**config.mk**
```make
export PLATFORM = ihp-sg13g2
export DESIGN_NAME = train_brake_responder_flat
export DESIGN_NICKNAME = d
export VERILOG_FILES = /design/src/rtl/train_brake_responder_if.sv /design/src/rtl/train_brake_responder.sv /design/src/flat_wrapper.sv
export SDC_FILE = /design/constraint.sdc
export NUM_CORES = 1
export LEC_CHECK = 0
export BUFFER_PORTS_ARGS = -buffer_cell sg13g2_buf_1
export CORE_MARGIN = 20
export CORE_UTILIZATION = 50
export DETAILED_ROUTE_END_ITERATION = 10
export PLACE_DENSITY_LB_ADDON = 0.3
export SYNTH_ARGS = -nofsm -noshare
export SYNTH_HDL_FRONTEND = slang
export SYNTH_SLANG_ARGS = --single-unit
```
**constraint.sdc**
```tcl
create_clock -name clk -period 7.1 [get_ports clk]
set_input_delay 0.71 -clock clk [delete_from_list [all_inputs] [get_ports clk]]
set_output_delay 0.71 -clock clk [all_outputs]
set_load 0.02 [all_outputs]
```
**src/rtl/train_brake_responder_if.sv**
```systemverilog
// Brake responder signal bundle: decision inputs from the detector/speed controller
// and the registered speed/status outputs. Optional brake_events under TRAIN_BRAKE_EVENT_CNT_EN.
interface train_brake_responder_if;
  logic       brake_req;
  logic       alert;
  logic [7:0] target_speed;
  logic [7:0] cmd_speed;
  logic       brake_active;
  logic       stopped;
  logic [1:0] state;
`ifdef TRAIN_BRAKE_EVENT_CNT_EN
  logic [7:0] brake_events;

  modport master (
    output brake_req, alert, target_speed,
    input  cmd_speed, brake_active, stopped, state, brake_events
  );
  modport slave (
    input  brake_req, alert, target_speed,
    output cmd_speed, brake_active, stopped, state, brake_events
  );
`else
  modport master (
    output brake_req, alert, target_speed,
    input  cmd_speed, brake_active, stopped, state
  );
  modport slave (
    input  brake_req, alert, target_speed,
    output cmd_speed, brake_active, stopped, state
  );
`endif
endinterface

```
**src/rtl/train_brake_responder.sv**
```systemverilog
// Rate-limited commanded-speed generator with latched full-stop braking and a clear-hold
// before resuming. Define TRAIN_BRAKE_EVENT_CNT_EN to add the saturating brake_events counter.
module train_brake_responder #(
  parameter int unsigned DECEL_STEP = 5,
  parameter int unsigned ACCEL_STEP = 2,
  parameter int unsigned CLEAR_HOLD = 16
) (
  input  logic                           clk,
  input  logic                           rst,
  train_brake_responder_if.slave         bus
);

  localparam int unsigned CntW = $clog2(CLEAR_HOLD + 1);
  localparam logic [7:0] DecelStep = 8'(DECEL_STEP);
  localparam logic [7:0] AccelStep = 8'(ACCEL_STEP);
  localparam logic [CntW-1:0] ClearLast = CntW'(CLEAR_HOLD - 1);

  typedef enum logic [1:0] {
    StDrive = 2'b00,
    StBrake = 2'b01,
    StHold  = 2'b10
  } state_e;

  state_e          state_q;
  logic [7:0]      speed_q;
  logic            brake_active_q;
  logic            stopped_q;
  logic [CntW-1:0] clear_cnt_q;

  logic [7:0] up_gap, dn_gap, inc, dec_drv, dec_brk, brk_speed;

  // Gaps are only consumed on the side where they cannot wrap.
  assign up_gap    = bus.target_speed - speed_q;
  assign dn_gap    = speed_q - bus.target_speed;
  assign inc       = (up_gap < AccelStep) ? up_gap : AccelStep;
  assign dec_drv   = (dn_gap < DecelStep) ? dn_gap : DecelStep;
  assign dec_brk   = (speed_q < DecelStep) ? speed_q : DecelStep;
  assign brk_speed = speed_q - dec_brk;

`ifdef TRAIN_BRAKE_EVENT_CNT_EN
  logic [7:0] events_q;
  assign bus.brake_events = events_q;
`endif

  always_ff @(posedge clk) begin
    if (rst) begin
      state_q        <= StDrive;
      speed_q        <= 8'd0;
      brake_active_q <= 1'b0;
      stopped_q      <= 1'b0;
      clear_cnt_q    <= '0;
`ifdef TRAIN_BRAKE_EVENT_CNT_EN
      events_q       <= 8'd0;
`endif
    end else begin
      unique case (state_q)
        StDrive: begin
          if (bus.brake_req) begin
            speed_q     <= brk_speed;
            clear_cnt_q <= '0;
`ifdef TRAIN_BRAKE_EVENT_CNT_EN
            if (events_q != 8'hff) events_q <= events_q + 8'd1;
`endif
            if (brk_speed == 8'd0) begin
              state_q   <= StHold;
              stopped_q <= 1'b1;
            end else begin
              state_q        <= StBrake;
              brake_active_q <= 1'b1;
            end
          end else if (speed_q < bus.target_speed) begin
            if (!bus.alert) speed_q <= speed_q + inc;
          end else if (speed_q > bus.target_speed) begin
            speed_q <= speed_q - dec_drv;
          end
        end
        StBrake: begin
          speed_q <= brk_speed;
          if (brk_speed == 8'd0) begin
            state_q        <= StHold;
            brake_active_q <= 1'b0;
            stopped_q      <= 1'b1;
            clear_cnt_q    <= '0;
          end
        end
        StHold: begin
          speed_q <= 8'd0;
          if (bus.brake_req) begin
            clear_cnt_q <= '0;
          end else if (clear_cnt_q >= ClearLast) begin
            state_q     <= StDrive;
            stopped_q   <= 1'b0;
            clear_cnt_q <= '0;
          end else begin
            clear_cnt_q <= clear_cnt_q + CntW'(1);
          end
        end
        default: begin
          state_q        <= StDrive;
          speed_q        <= 8'd0;
          brake_active_q <= 1'b0;
          stopped_q      <= 1'b0;
          clear_cnt_q    <= '0;
        end
      endcase
    end
  end

  assign bus.cmd_speed    = speed_q;
  assign bus.brake_active = brake_active_q;
  assign bus.stopped      = stopped_q;
  assign bus.state        = state_q;

endmodule
```
**src/flat_wrapper.sv**
```systemverilog
// flat-port wrapper written by rule: the top's interface ports become plain ports
module train_brake_responder_flat 
#(
  parameter int unsigned DECEL_STEP = 5,
  parameter int unsigned ACCEL_STEP = 2,
  parameter int unsigned CLEAR_HOLD = 16
)
  (clk, rst, bus_brake_req, bus_alert, bus_target_speed, bus_cmd_speed, bus_brake_active, bus_stopped, bus_state);
  train_brake_responder_if bus_i ();
  input  logic clk;
  input  logic rst;
  input wire logic [$bits(bus_i.brake_req)-1:0] bus_brake_req;
  input wire logic [$bits(bus_i.alert)-1:0] bus_alert;
  input wire logic [$bits(bus_i.target_speed)-1:0] bus_target_speed;
  output wire logic [$bits(bus_i.cmd_speed)-1:0] bus_cmd_speed;
  output wire logic [$bits(bus_i.brake_active)-1:0] bus_brake_active;
  output wire logic [$bits(bus_i.stopped)-1:0] bus_stopped;
  output wire logic [$bits(bus_i.state)-1:0] bus_state;
  assign bus_i.brake_req = bus_brake_req;
  assign bus_i.alert = bus_alert;
  assign bus_i.target_speed = bus_target_speed;
  assign bus_cmd_speed = bus_i.cmd_speed;
  assign bus_brake_active = bus_i.brake_active;
  assign bus_stopped = bus_i.stopped;
  assign bus_state = bus_i.state;
  train_brake_responder #(.DECEL_STEP(DECEL_STEP), .ACCEL_STEP(ACCEL_STEP), .CLEAR_HOLD(CLEAR_HOLD)) u_core (.clk(clk), .rst(rst), .bus(bus_i));
endmodule
```
[Word level (Yosys, flattened, before mapping)]
Cells that the tools add are included.
Storage, ports and cells
  output and inout port bits: 12
  register bits: 17
  input port bits: 12
Operators by class
  eq/ne operators: 9
  magnitude comparators: 6
  muxes and demuxes: 28
  reduce and logical (&&, ||, !) cells: 7
  bitwise logic cells: 1
  add/subtract/negate cells: 6
Operators by type and width (count)
  2-to-1 mux 8 bit: 7
  subtractor 8 bit: 4
  2-to-1 mux 5 bit: 4
  less-than comparator 8 x 3 -> 1 bit, second input constant: 2
  one-hot mux 8 bit (2 select lines): 1
  one-hot mux 5 bit (3 select lines): 1
  2-to-1 mux 2 bit: 5
  adder 8 bit: 1
  greater-than comparator 8 bit: 1
  logical NOT 8 bit: 1
  less-than comparator 8 x 2 -> 1 bit, second input constant: 1
  less-than comparator 8 bit: 1
  AND reduction 4 bit: 2
  2-to-1 mux 1 bit: 7
  inequality test 2 bit, second input constant: 3
  one-hot mux 1 bit (3 select lines): 2
  one-hot mux 2 bit (3 select lines): 1
  adder 5 x 1 -> 5 bit, second input constant: 1
  greater-or-equal comparator 5 x 4 -> 1 bit, second input constant: 1
  inequality test 2 x 1 -> 1 bit, second input constant: 2
  inequality test 4 x 2 -> 1 bit, second input constant: 1
  inequality test 4 bit, second input constant: 1
  AND reduction 2 bit: 2
  AND reduction 3 bit: 1
  4 further kinds: 4

[Logic depth before layout (Yosys ltp)]
Gate-level depths: netlist of the first run.
  word-level depth: 8
  gate-level depth with buffers: 14
  mapped depth without buffers: 12

[Worst setup path before layout of the first run]
Ideal clock, no wire load.
  kind: input-to-reg
  start point: input bus_target_speed[1]
  end point: register u_core.speed_q[5] (netlist: u_core.bus.cmd_speed[5])
  stages: 12
  setup time: 0.125 ns
  data arrival time: 2.675 ns
  path slack: 4.300 ns
  path through: nand2b_2 a221oi_1 o21ai_1 a21o_1 a221oi_1 nand4_1 nand3b_1 a221oi_1 o21ai_1 o21ai_1 mux2_1 a21oi_2
On the way
  cells in the longest elaborated chain, start to end: 8
Ends and longest elaborated chain
  start: declaration: line flat_wrapper.sv:14  | input wire logic [$bits(bus_i.target_speed)-1:0] bus_target_speed;
  subtractor 8 bit (on tied branches): line train_brake_responder.sv:34, train_brake_responder.sv:33
  less-than comparator 8 x 3 -> 1 bit / less-than comparator 8 x 2 -> 1 bit (equally long branches): line train_brake_responder.sv:36, train_brake_responder.sv:35
  2-to-1 mux 8 bit (on tied branches): line train_brake_responder.sv:36, train_brake_responder.sv:35
  subtractor 8 bit / adder 8 bit (equally long branches): line train_brake_responder.sv:74, train_brake_responder.sv:72
  2-to-1 mux 8 bit (on tied branches): line train_brake_responder.sv:73, train_brake_responder.sv:72
  2-to-1 mux 8 bit: line train_brake_responder.sv:71  | end else if (speed_q < bus.target_speed) begin
  2-to-1 mux 8 bit: line train_brake_responder.sv:58  | if (bus.brake_req) begin
  one-hot mux 8 bit (2 select lines): line train_brake_responder.sv:56  | unique case (state_q)
  end signal: assignment: line train_brake_responder.sv:59  | speed_q <= brk_speed;
  end signal: assignment: line train_brake_responder.sv:72  | if (!bus.alert) speed_q <= speed_q + inc;
  end signal: assignment: line train_brake_responder.sv:74  | speed_q <= speed_q - dec_drv;
  end: declaration: line train_brake_responder.sv:25  | logic [7:0] speed_q;
Parallel ways exist; a longest one is shown, timed or not. The select of a mux whose other input is x is not followed.
A chain may end at the register's enable or synchronous reset.

[Final worst setup path of the first run]
  start point: input bus_target_speed[0]
  end point: register u_core.speed_q[6] (netlist: u_core.bus.cmd_speed[6])
The elaborated chain is that of the path after synthesis.

==> parameters.txt, run 1 <==
Parameter                              Value

Floorplan
  Tapcell count ... 0
  Die area ... 0.0159 mm²
  Effective utilization at floorplan ... 51.9%
  Horizontal die dimension ... 126 µm
  Ports placed on the boundary ... 24
  Vertical extent of the die ... 126 µm
  Area of the placeable core ... 0.00715 mm²
  # rows ... 22

Clocking
  Total CTS buffers ... 5
  Clk Tree Root Cell ... buf_4
  Clock transition at the registers of the reported paths ... 0.04 ns
  Count of clock tree sinks ... 16
  Clk Latency, worst-skew pair ... 0.19 ns
  Post-CTS Resized ... 0
  Clock tree from TritonCTS ... built
  Number of levels the H-tree was split into ... 2
  Total setup buffers inserted after CTS ... 0
  # hold bufs at CTS ... 0
  Max Buffers Root-to-Sink ... 2

STA
  Worst rel slew slack ... 85.9%
  Final worst path period share ... 44.8%
  RSZ-0062 raised after global routing ... false
  Final-layout setup total negative slack ... 0 ns
  Max-slew violation count ... 0
  Clk_skew ... 0.00391 ns
  Final Critical Period ... 3.18 ns
  Slew at the pin closest to its max-slew limit ... 0.353 ns
  Number of failing hold endpoints at the final stage ... 0
  Maximum clock rate ... 314 MHz
  Number of max-fanout violations in the final report ... 0
  Final setup violation count ... 0

Worst hold path
  Hold crit path type ... reg -> reg

Route
  Drt first-iter violations ... 172
  Final wirelength ... 7860 µm
  Mean number of vias per cell ... 6.39
  Final antenna-violating net count ... 0
  Uppermost routed layer ... Metal4
  Wire length on Metal4 ... 228 µm
  Residual DRC count ... 0
  Final routed wire length divided by cell count ... 21.8 µm
  Via count ... 2,308
  Wl on Metal2 ... 4550 µm
  Number of detailed-routing iterations run before antenna repair ... 4
  Metal3 wirelength from detailed routing ... 3070 µm

Critical path
  Startpoint kind of the worst setup timing path ... input port
  Worst R2R Setup Slack ... 4.26 ns
  Data arrival time at the worst-slack endpoint ... 3.24 ns
  Worst Setup End Kind ... register
  Class of the most critical setup path ... in -> reg
  Worst endpoint required time ... 7.15 ns
  Highest net fanout along the worst path ... 6

Global route
  Maximum number of pins on one net before global-route repair ... 9
  Number of antenna violations at the first check in global routing ... 0
  First-pass GRT wire length ... 12,700 µm
  Number of global-route vias before repair ... 2,154
  Total track usage ... 6.92%
  Global route total overflow ... 0

Synthesis
  Combinational family with the most area after synthesis ... simple AND/OR/NAND/NOR gates
  Register bit total from synthesis ... 16
  Synth top area share ... 21.1%
  Number of standard cells after synthesis ... 314
  Sequential fraction of the synthesis area ... 21.1%
  Number of distinct standard cells referenced by the synthesized netlist ... 37
  Largest area contributor in the synthesized netlist ... dfrbpq_1
  Main area contributors after synthesis ... dfrbpq_1 (21%), o21ai_1 (9.0%), a21oi_1 (8.6%), nor2_1 (5.9%), a221oi_1 (4.3%)
  Area share of xor/xnor cells in the synthesized design ... 3.91%
  Compound-cell area share of the yosys netlist ... 26.7%
  Simple-gate area share of the yosys netlist ... 36.6%
  Mux share of post-synthesis cell area ... 4.01%
  Syn avg cell area ... 11.8 µm²
  Cell area after technology mapping ... 0.00371 mm²
  Ys Warns ... 1

Run status
  Status ... complete, no violations

Cells and area
  Most common library cell in the layout ignoring fill and taps ... buf_1
  Area delta synth->final ... 8.07%
  Total Nets Final ... 375
  Commonest cells after routing, fill and taps aside ... buf_1 (42), o21ai_1 (37), a21oi_1 (35)
  Post-layout instance count excluding filler cells ... 361
  Fraction of layout cells with a size suffix above 1 ... 4.16%
  Final standard cell utilization of the core ... 56.1%
  Antenna cell count ... 0

Place
  Count of input and output buffers ... 23
  Detailed Place HPWL ... 6470 µm
  Weighted congestion reported at the end of routability-driven placement ... 0.480
  Placed Cells incl. Taps ... 356

Flow run
  Reported max-cap violation count ... 0

Power and ir drop
  Design Power ... 583 µW
  Power per standard cell area ... 146 mW/mm²
  Cell leakage power ... 206 nW
  Maximum ir drop on the vdd rail ... 1.35 mV
## cells in the mapped netlist, drive strengths merged
cell and count:
inv 16, nor2b 17, o21ai 37, xnor2 6, a21o 7, a22oi 7, and2 4, or3 6
nor4 10, nand3b 2, nand3 11, and3 1, tiehi 1, dfrbpq 16, mux2 8, buf 14
dlygate4sd2 1, nor2 30, nand2b 18, xor2 4, or2 12, nand2 17, a221oi 11, a21oi 36
or4 1, nor3 16, nand4 5
## path summary, 6_finish.rpt
check                               start                 endpoint  cells after the start
hold reg to reg        u_core.bus.stopped       u_core.bus.stopped                      2
setup / recovery      bus_target_speed[0]  u_core.bus.cmd_speed[6]                     13
hold / removal         u_core.bus.stopped       u_core.bus.stopped                      2
setup reg to reg  u_core.bus.cmd_speed[2]  u_core.bus.cmd_speed[6]                     12
## kinds of logic (layout without fill, tap and decap cells)
logic type / Yosys count / after routing
and+or+nand+nor: 150 / 150
AOI/OAI and AO/OA: 98 / 98
buffers and inverters: 31 / 63
DFF: 16 / 16
xor gates and xnor gates: 10 / 10
muxes: 8 / 8
other: 1 / 16
## critical path, cell delays in order
cell,delay (ns)
buf_1,0.10
nor2b_2,0.13
a221oi_1,0.31
o21ai_1,0.22
a21o_1,0.16
a221oi_1,0.17
nand4_1,0.34
nand3b_1,0.18
a221oi_1,0.27
o21ai_1,0.24
o21ai_1,0.18
mux2_1,0.19
o21ai_1,0.04
## sequential cells by signal (all words and copies together), names as in the netlist
| name | count |
|---|---|
| u_core.bus.brake_active | 1 |
| u_core.bus.stopped | 1 |
| u_core.clear_cnt_q | 4 |
| u_core.bus.state | 2 |
| u_core.bus.cmd_speed | 8 |
## cell type report
type                       count  area [µm²]
clock buffer                   5        72.6
fill                         444        3140
inverter                      16        88.9
multi-input combinational    266        2640
sequential                    16         784
tie                           16         116
timing repair buffer          42         305
## where the power goes
| group | internal, mW | switching, mW |
|---|---|---|
| logic | 0.138 | 0.219 |
| registers | 0.159 | 0.0196 |
| clock network | 0.0258 | 0.0222 |
## layer usage
| metal | vias up | GRT usage, % |
|---|---|---|
| Metal1 | 1217 | - |
| Metal4 | 0 | 0 |
| Metal5 | - | 0 |
| Metal3 | 50 | 9.47 |
| Metal2 | 1041 | 19.6 |
## stage by stage
stage | cell area (µm²) | hold WS (ns) | worst slack [ns]
floorplan | 3820 | 0.290 | 4.30
global placement | 3940 | 0.299 | 3.79
detailed placement | 3940 | 0.308 | 3.75
CTS | 4010 | 0.318 | 3.93
global route | 4010 | 0.336 | 3.74
finish | 4010 | 0.315 | 3.92
Power figures use the tool's default switching activity.
==> run 2: changes to the inputs <==
==> constraint.sdc (replaced) <==
create_clock -name clk -period 2.7 [get_ports clk]
set_input_delay 0.27 -clock clk [delete_from_list [all_inputs] [get_ports clk]]
set_output_delay 0.27 -clock clk [all_outputs]
set_load 0.02 [all_outputs]
==> parameters.txt, run 2 (synthesis gave the netlist of run 1 again) <==
Parameter                              Value

Route
  Final antenna-violating net count ... 0
  Final wirelength ... 8250 µm
  Drt first-iter violations ... 185
  Final routed wire length divided by cell count ... 22.3 µm
  Number of detailed-routing iterations run before antenna repair ... 4
  Residual DRC count ... 0
  Mean number of vias per cell ... 6.43
  Via count ... 2,379

Place
  Weighted congestion reported at the end of routability-driven placement ... 0.483
  Detailed Place HPWL ... 6600 µm
  DP Worst Slack ... 0.0392 ns
  Count of input and output buffers ... 23

Critical path
  Slowest library cell on the worst path ... a221oi_1
  Largest incremental delay on the critical path ... 0.30 ns
  Worst Setup End Kind ... register
  Worst R2R Setup Slack ... 0.23 ns
  Worst endpoint required time ... 2.77 ns
  Cell family contributing the most delay on the critical path ... compound AO/OA/AOI/OAI gates
  Startpoint kind of the worst setup timing path ... register
  Data arrival time at the worst-slack endpoint ... 2.54 ns
  Class of the most critical setup path ... reg -> reg
  Highest net fanout along the worst path ... 7
  Sum of buffers and inverters on the critical path ... 3
  Cell breakdown of the critical path ... inv_1, a221oi_1, o21ai_1, a21o_1, a221oi_1, nand4_1, nand3b_1, a221oi_1, o21ai_1, buf_2, buf_1, o21ai_1, mux2_1, nand2_1

Power and ir drop
  Cell leakage power ... 200 nW
  Maximum ir drop on the vdd rail ... 2.63 mV
  Power per standard cell area ... 381 mW/mm²

Run status
  Status ... complete, no violations

Cells and area
  Total Nets Final ... 384
  Fraction of layout cells with a size suffix above 1 ... 4.32%
  Most common library cell in the layout ignoring fill and taps ... buf_1
  Flip-flop count of the largest register after layout ... 8
  Area delta synth->final ... 9.88%
  Antenna cell count ... 0
  Commonest cells after routing, fill and taps aside ... buf_1 (50), o21ai_1 (37), a21oi_1 (35)

STA
  Max-slew violation count ... 0
  Clk_skew ... 0.00570 ns
  Final-layout setup total negative slack ... 0 ns
  Setup slack of the critical path after layout ... 0.233 ns
  Final Critical Period ... 2.47 ns
  Worst rel slew slack ... 87.2%
  Number of failing hold endpoints at the final stage ... 0
  Maximum clock rate ... 405 MHz
  Number of max-fanout violations in the final report ... 0
  Slew at the pin closest to its max-slew limit ... 0.321 ns
  Final worst path period share ... 91.4%
  RSZ-0062 raised after global routing ... false
  Final setup violation count ... 0

Global route
  Global route total overflow ... 0
  Number of global-route vias before repair ... 2,203
  Total track usage ... 7.19%
  Maximum number of pins on one net before global-route repair ... 9
  First-pass GRT wire length ... 13,300 µm
  Number of antenna violations at the first check in global routing ... 0

Floorplan
  # rows ... 22
  Horizontal die dimension ... 126 µm
  Die area ... 0.0159 mm²
  Vertical extent of the die ... 126 µm
  Ports placed on the boundary ... 24
  Tapcell count ... 0
  Area of the placeable core ... 0.00715 mm²
  Effective utilization at floorplan ... 51.9%

Clocking
  Max Buffers Root-to-Sink ... 2
  Count of clock tree sinks ... 16
  Clock tree from TritonCTS ... built
  Clk Tree Root Cell ... buf_4
  Clk Latency, worst-skew pair ... 0.19 ns
  Number of levels the H-tree was split into ... 2
  Total CTS buffers ... 5
  Clock transition at the registers of the reported paths ... 0.04 ns

Flow run
  Reported max-cap violation count ... 0

Worst hold path
  Hold crit path type ... reg -> reg
[run 2: cell count changes in the layout (fill, tap and decap cells not counted)]
| cell | change |
|---|---|
| buf_2 | +1 |
| buf_1 | +8 |
[run 2: per-layer routing]
metal / wire [µm] / vias up / global-route usage, % / share of wire, %
Metal1: - / 1231 / - / -
Metal2: 4770 / 1077 / 20.9 / 58
Metal3: 3120 / 71 / 9.18 / 38
Metal4: 355 / 0 / 0.270 / 4.3
Metal5: 0 / - / 0 / 0
[run 2: final cells by class]
| cell class | instances | area [µm²] |
|---|---|---|
| fillers | 448 | 3070 |
| multi-input cells | 266 | 2640 |
| flip-flops and latches | 16 | 784 |
| repair buffers | 51 | 372 |
| tie cells | 16 | 116 |
| inverters | 16 | 88.9 |
| clock buffers | 5 | 72.6 |
[run 2: repair_timing]
action                     4_1_cts  5_1_grt
setup buffers                    0        3
gates resized for setup          0        0
setup endpoints to repair        0        4
hold buffers                     0        0
[run 2: power by group]
group / internal [mW] / switching (mW)
sequential: 0.419 / 0.0564
combinational: 0.371 / 0.581
clock: 0.0678 / 0.0570
[run 2: metrics by stage]
stage | cells | total power [mW] | cell area (µm²) | util, % | hold slack, ns
floorplan | 329 | 1.22 | 3820 | - | 0.290
finish | 370 | 1.55 | 4080 | 57.1 | 0.305
detailed placement | 362 | 1.41 | 3980 | 55.7 | 0.296
global placement | 362 | 1.39 | 3980 | 55.7 | 0.295
global route | 370 | 1.67 | 4080 | 57.1 | 0.325
CTS | 367 | 1.54 | 4050 | 56.7 | 0.307
[run 2: final timing paths]
check                     startpoint                      end  cells after the start
max reg2reg  u_core.bus.cmd_speed[2]  u_core.bus.cmd_speed[4]                     14
min               u_core.bus.stopped       u_core.bus.stopped                      2
min reg2reg       u_core.bus.stopped       u_core.bus.stopped                      2
max          u_core.bus.cmd_speed[2]  u_core.bus.cmd_speed[4]                     14
[run 2: worst reg2reg max path, delay by kind of cell (launching register included)]
kind            cells  stage delay, ns
compound gates      7            1.22
buf+inv             3            0.27
flops               1            0.25
mux                 1            0.18
simple gates        3            0.44
==> run 3: changes to the inputs <==
--- a/config.mk
+++ b/config.mk
@@ -9,6 +9,7 @@
 export CORE_MARGIN = 20
 export CORE_UTILIZATION = 50
 export DETAILED_ROUTE_END_ITERATION = 10
+export GPL_TIMING_DRIVEN = 0
 export PLACE_DENSITY_LB_ADDON = 0.3
 export SYNTH_ARGS = -nofsm -noshare
 export SYNTH_HDL_FRONTEND = slang
==> parameters.txt, run 3 (synthesis gave the netlist of run 1 again) <==
Parameter                              Value

Route
  Drt first-iter violations ... 233
  Metal3 wirelength from detailed routing ... 3120 µm
  Mean number of vias per cell ... 6.47
  Final wirelength ... 8390 µm
  Via count ... 2,439
  Residual DRC count ... 0
  Number of detailed-routing iterations run before antenna repair ... 4
  Wire length on Metal4 ... 503 µm
  Wl on Metal2 ... 4760 µm
  Final antenna-violating net count ... 0
  Final routed wire length divided by cell count ... 22.2 µm

Critical path
  Slowest library cell on the worst path ... a221oi_1
  Highest net fanout along the worst path ... 6
  Start of the worst register-to-register path ... u_core.bus.cmd_speed[1]
  Class of the most critical setup path ... in -> reg
  Largest incremental delay on the critical path ... 0.25 ns
  Worst reg-to-reg path cell count ... 17
  Cell breakdown of the critical path ... buf_1, nor2b_2, a221oi_1, o21ai_1, buf_2, nand4_1, a221oi_1, nand4_1, buf_4, nand3b_1, a221oi_1, o21ai_1, buf_2, o21ai_1, mux2_1, a21oi_2
  Data arrival time at the worst-slack endpoint ... 2.63 ns
  Startpoint kind of the worst setup timing path ... input port
  Reg2reg end ... u_core.bus.cmd_speed[5]
  Worst endpoint required time ... 2.76 ns
  Worst R2R Setup Slack ... 0.14 ns
  Worst Setup End Kind ... register

STA
  Clk_skew ... 0.00250 ns
  Final setup violation count ... 0
  Maximum clock rate ... 389 MHz
  Slew at the pin closest to its max-slew limit ... 0.365 ns
  Final Critical Period ... 2.57 ns
  Final worst path period share ... 95.2%
  Setup slack of the critical path after layout ... 0.131 ns
  Number of failing hold endpoints at the final stage ... 0
  Worst rel slew slack ... 85.4%
  Max-slew violation count ... 0
  Number of max-fanout violations in the final report ... 0

Global route
  Total track usage ... 7.37%
  Maximum number of pins on one net before global-route repair ... 9
  Global route total overflow ... 0
  Number of global-route vias before repair ... 2,286
  Number of antenna violations at the first check in global routing ... 0
  First-pass GRT wire length ... 13,700 µm

Clocking
  Count of clock tree sinks ... 16
  Total CTS buffers ... 5
  Clk Latency, worst-skew pair ... 0.18 ns
  Number of levels the H-tree was split into ... 2
  Max Buffers Root-to-Sink ... 2
  Clk Tree Root Cell ... buf_4
  # hold bufs at CTS ... 0
  Clock tree from TritonCTS ... built
  Clock transition at the registers of the reported paths ... 0.04 ns

Run status
  Status ... complete, no violations

Power and ir drop
  Cell leakage power ... 192 nW
  Switching fraction of total power ... 43.7%
  NetSw ... 710 µW
  Power per standard cell area ... 382 mW/mm²
  Clock network power share ... 7.8%
  Logic gate share of total power ... 63.5%
  Reg power frac ... 28.7%
  Maximum ir drop on the vdd rail ... 3.90 mV
  Internal power consumption ... 916 µW

Worst hold path
  Hold Path Origin ... u_core.bus.stopped
  Number of stages on the worst hold path ... 2
  Hold crit path type ... reg -> reg
  Worst Hold Path EP ... u_core.bus.stopped

Floorplan
  Effective utilization at floorplan ... 51.9%
  Ports placed on the boundary ... 24
  Vertical extent of the die ... 126 µm
  Tapcell count ... 0
  Die area ... 0.0159 mm²
  # rows ... 22
  Area of the placeable core ... 0.00715 mm²
  Horizontal die dimension ... 126 µm

Cells and area
  Fraction of layout cells with a size suffix above 1 ... 9.55%
  Antenna cell count ... 0
  Final-layout fill cell count ... 433
  Area delta synth->final ... 14.8%
  Commonest cells after routing, fill and taps aside ... buf_1 (44), o21ai_1 (37), a21oi_1 (33)
  Total area of multi-input combinational cells ... 0.00268 mm²
  Total area of sequential cells ... 786 µm²
  Post-layout instance count excluding filler cells ... 377
  Flip-flop count of the largest register after layout ... 8
  Most common library cell in the layout ignoring fill and taps ... buf_1
  Total Nets Final ... 391

Place
  Count of input and output buffers ... 22
  Weighted congestion reported at the end of routability-driven placement ... 0.478
  Placed Cells incl. Taps ... 365
  DP Worst Slack ... -0.224 ns
  Detailed Place HPWL ... 6510 µm

Flow run
  Reported max-cap violation count ... 0
[run 3: changes by cell type in the layout (fill, tap and decap cells not counted), moves of 2 or more]
cell and delta:
a21oi_1 -2, buf_2 +4, buf_8 +2, nor2b_2 +3, a21oi_2 +2, nor2b_1 -3
buf_1 -6, buf_4 +6
[run 3: critical path: cells and delay by family]
kind	cells	cell delay, ns
compound gates	7	1.13
simple gates	4	0.54
buf+inv	4	0.50
mux	1	0.20
[run 3: how the worst max path moves through the flow]
stage,start,to,slack [ns],cells after the start
global route,u_core.bus.cmd_speed[2],u_core.bus.cmd_speed[5],-0.01,17
CTS,u_core.bus.cmd_speed[0],u_core.bus.cmd_speed[5],0.002,16
finish,bus_target_speed[0],u_core.bus.cmd_speed[5],0.13,16
floorplan,u_core.bus.cmd_speed[0],u_core.bus.cmd_speed[5],0.34,13
detailed placement,u_core.bus.cmd_speed[0],u_core.bus.cmd_speed[5],-0.22,14
global placement,bus_target_speed[0],u_core.bus.cmd_speed[5],-0.20,13
[run 3: cell type report]
class	instances	area share (%)
plain buffers	14	3.83
clock buffers	5	1.70
inverters	16	2.09
multi-input cells	266	63.0
flip-flops and latches	16	18.4
tie cells	16	2.73
repair buffers	44	8.22
[run 3: power groups by stage]
stage	clock, mW	sequential [mW]	combinational, mW
2_1_floorplan	0	0.496	0.721
6_report	0.126	0.467	1.03
5_1_grt	0.137	0.475	1.13
3_3_place_gp	0	0.465	0.943
4_1_cts	0.129	0.464	1.01
3_5_place_dp	0	0.468	0.989
[run 3: metrics by stage]
stage	setup TNS [ns]	util [%]	total power [mW]	hold WS (ns)	cell area, µm²
6_report	0	59.6	1.63	0.306	4260
5_1_grt	-0.0114	59.6	1.75	0.319	4260
4_1_cts	0	58.8	1.60	0.307	4200
3_5_place_dp	-0.776	57.1	1.46	0.297	4080
3_3_place_gp	-0.636	55.7	1.41	0.295	3980
2_1_floorplan	0	-	1.22	0.290	3820
[run 3: metal layers]
metal,up-vias,track usage (%),part of all wire [%]
Metal1,1247,-,-
Metal2,1086,21.5,57
Metal3,104,9.47,37
Metal4,2,0.120,6.0
Metal5,-,0,0.024
[run 3: what timing repair did]
| action | 4_1_cts | 5_1_grt |
|---|---|---|
| setup endpoints to repair | 6 | 8 |
| setup buffers | 4 | 4 |
| gates resized for setup | 1 | 11 |
| pin swaps | 4 | 9 |
| hold endpoints to repair | 0 | 0 |
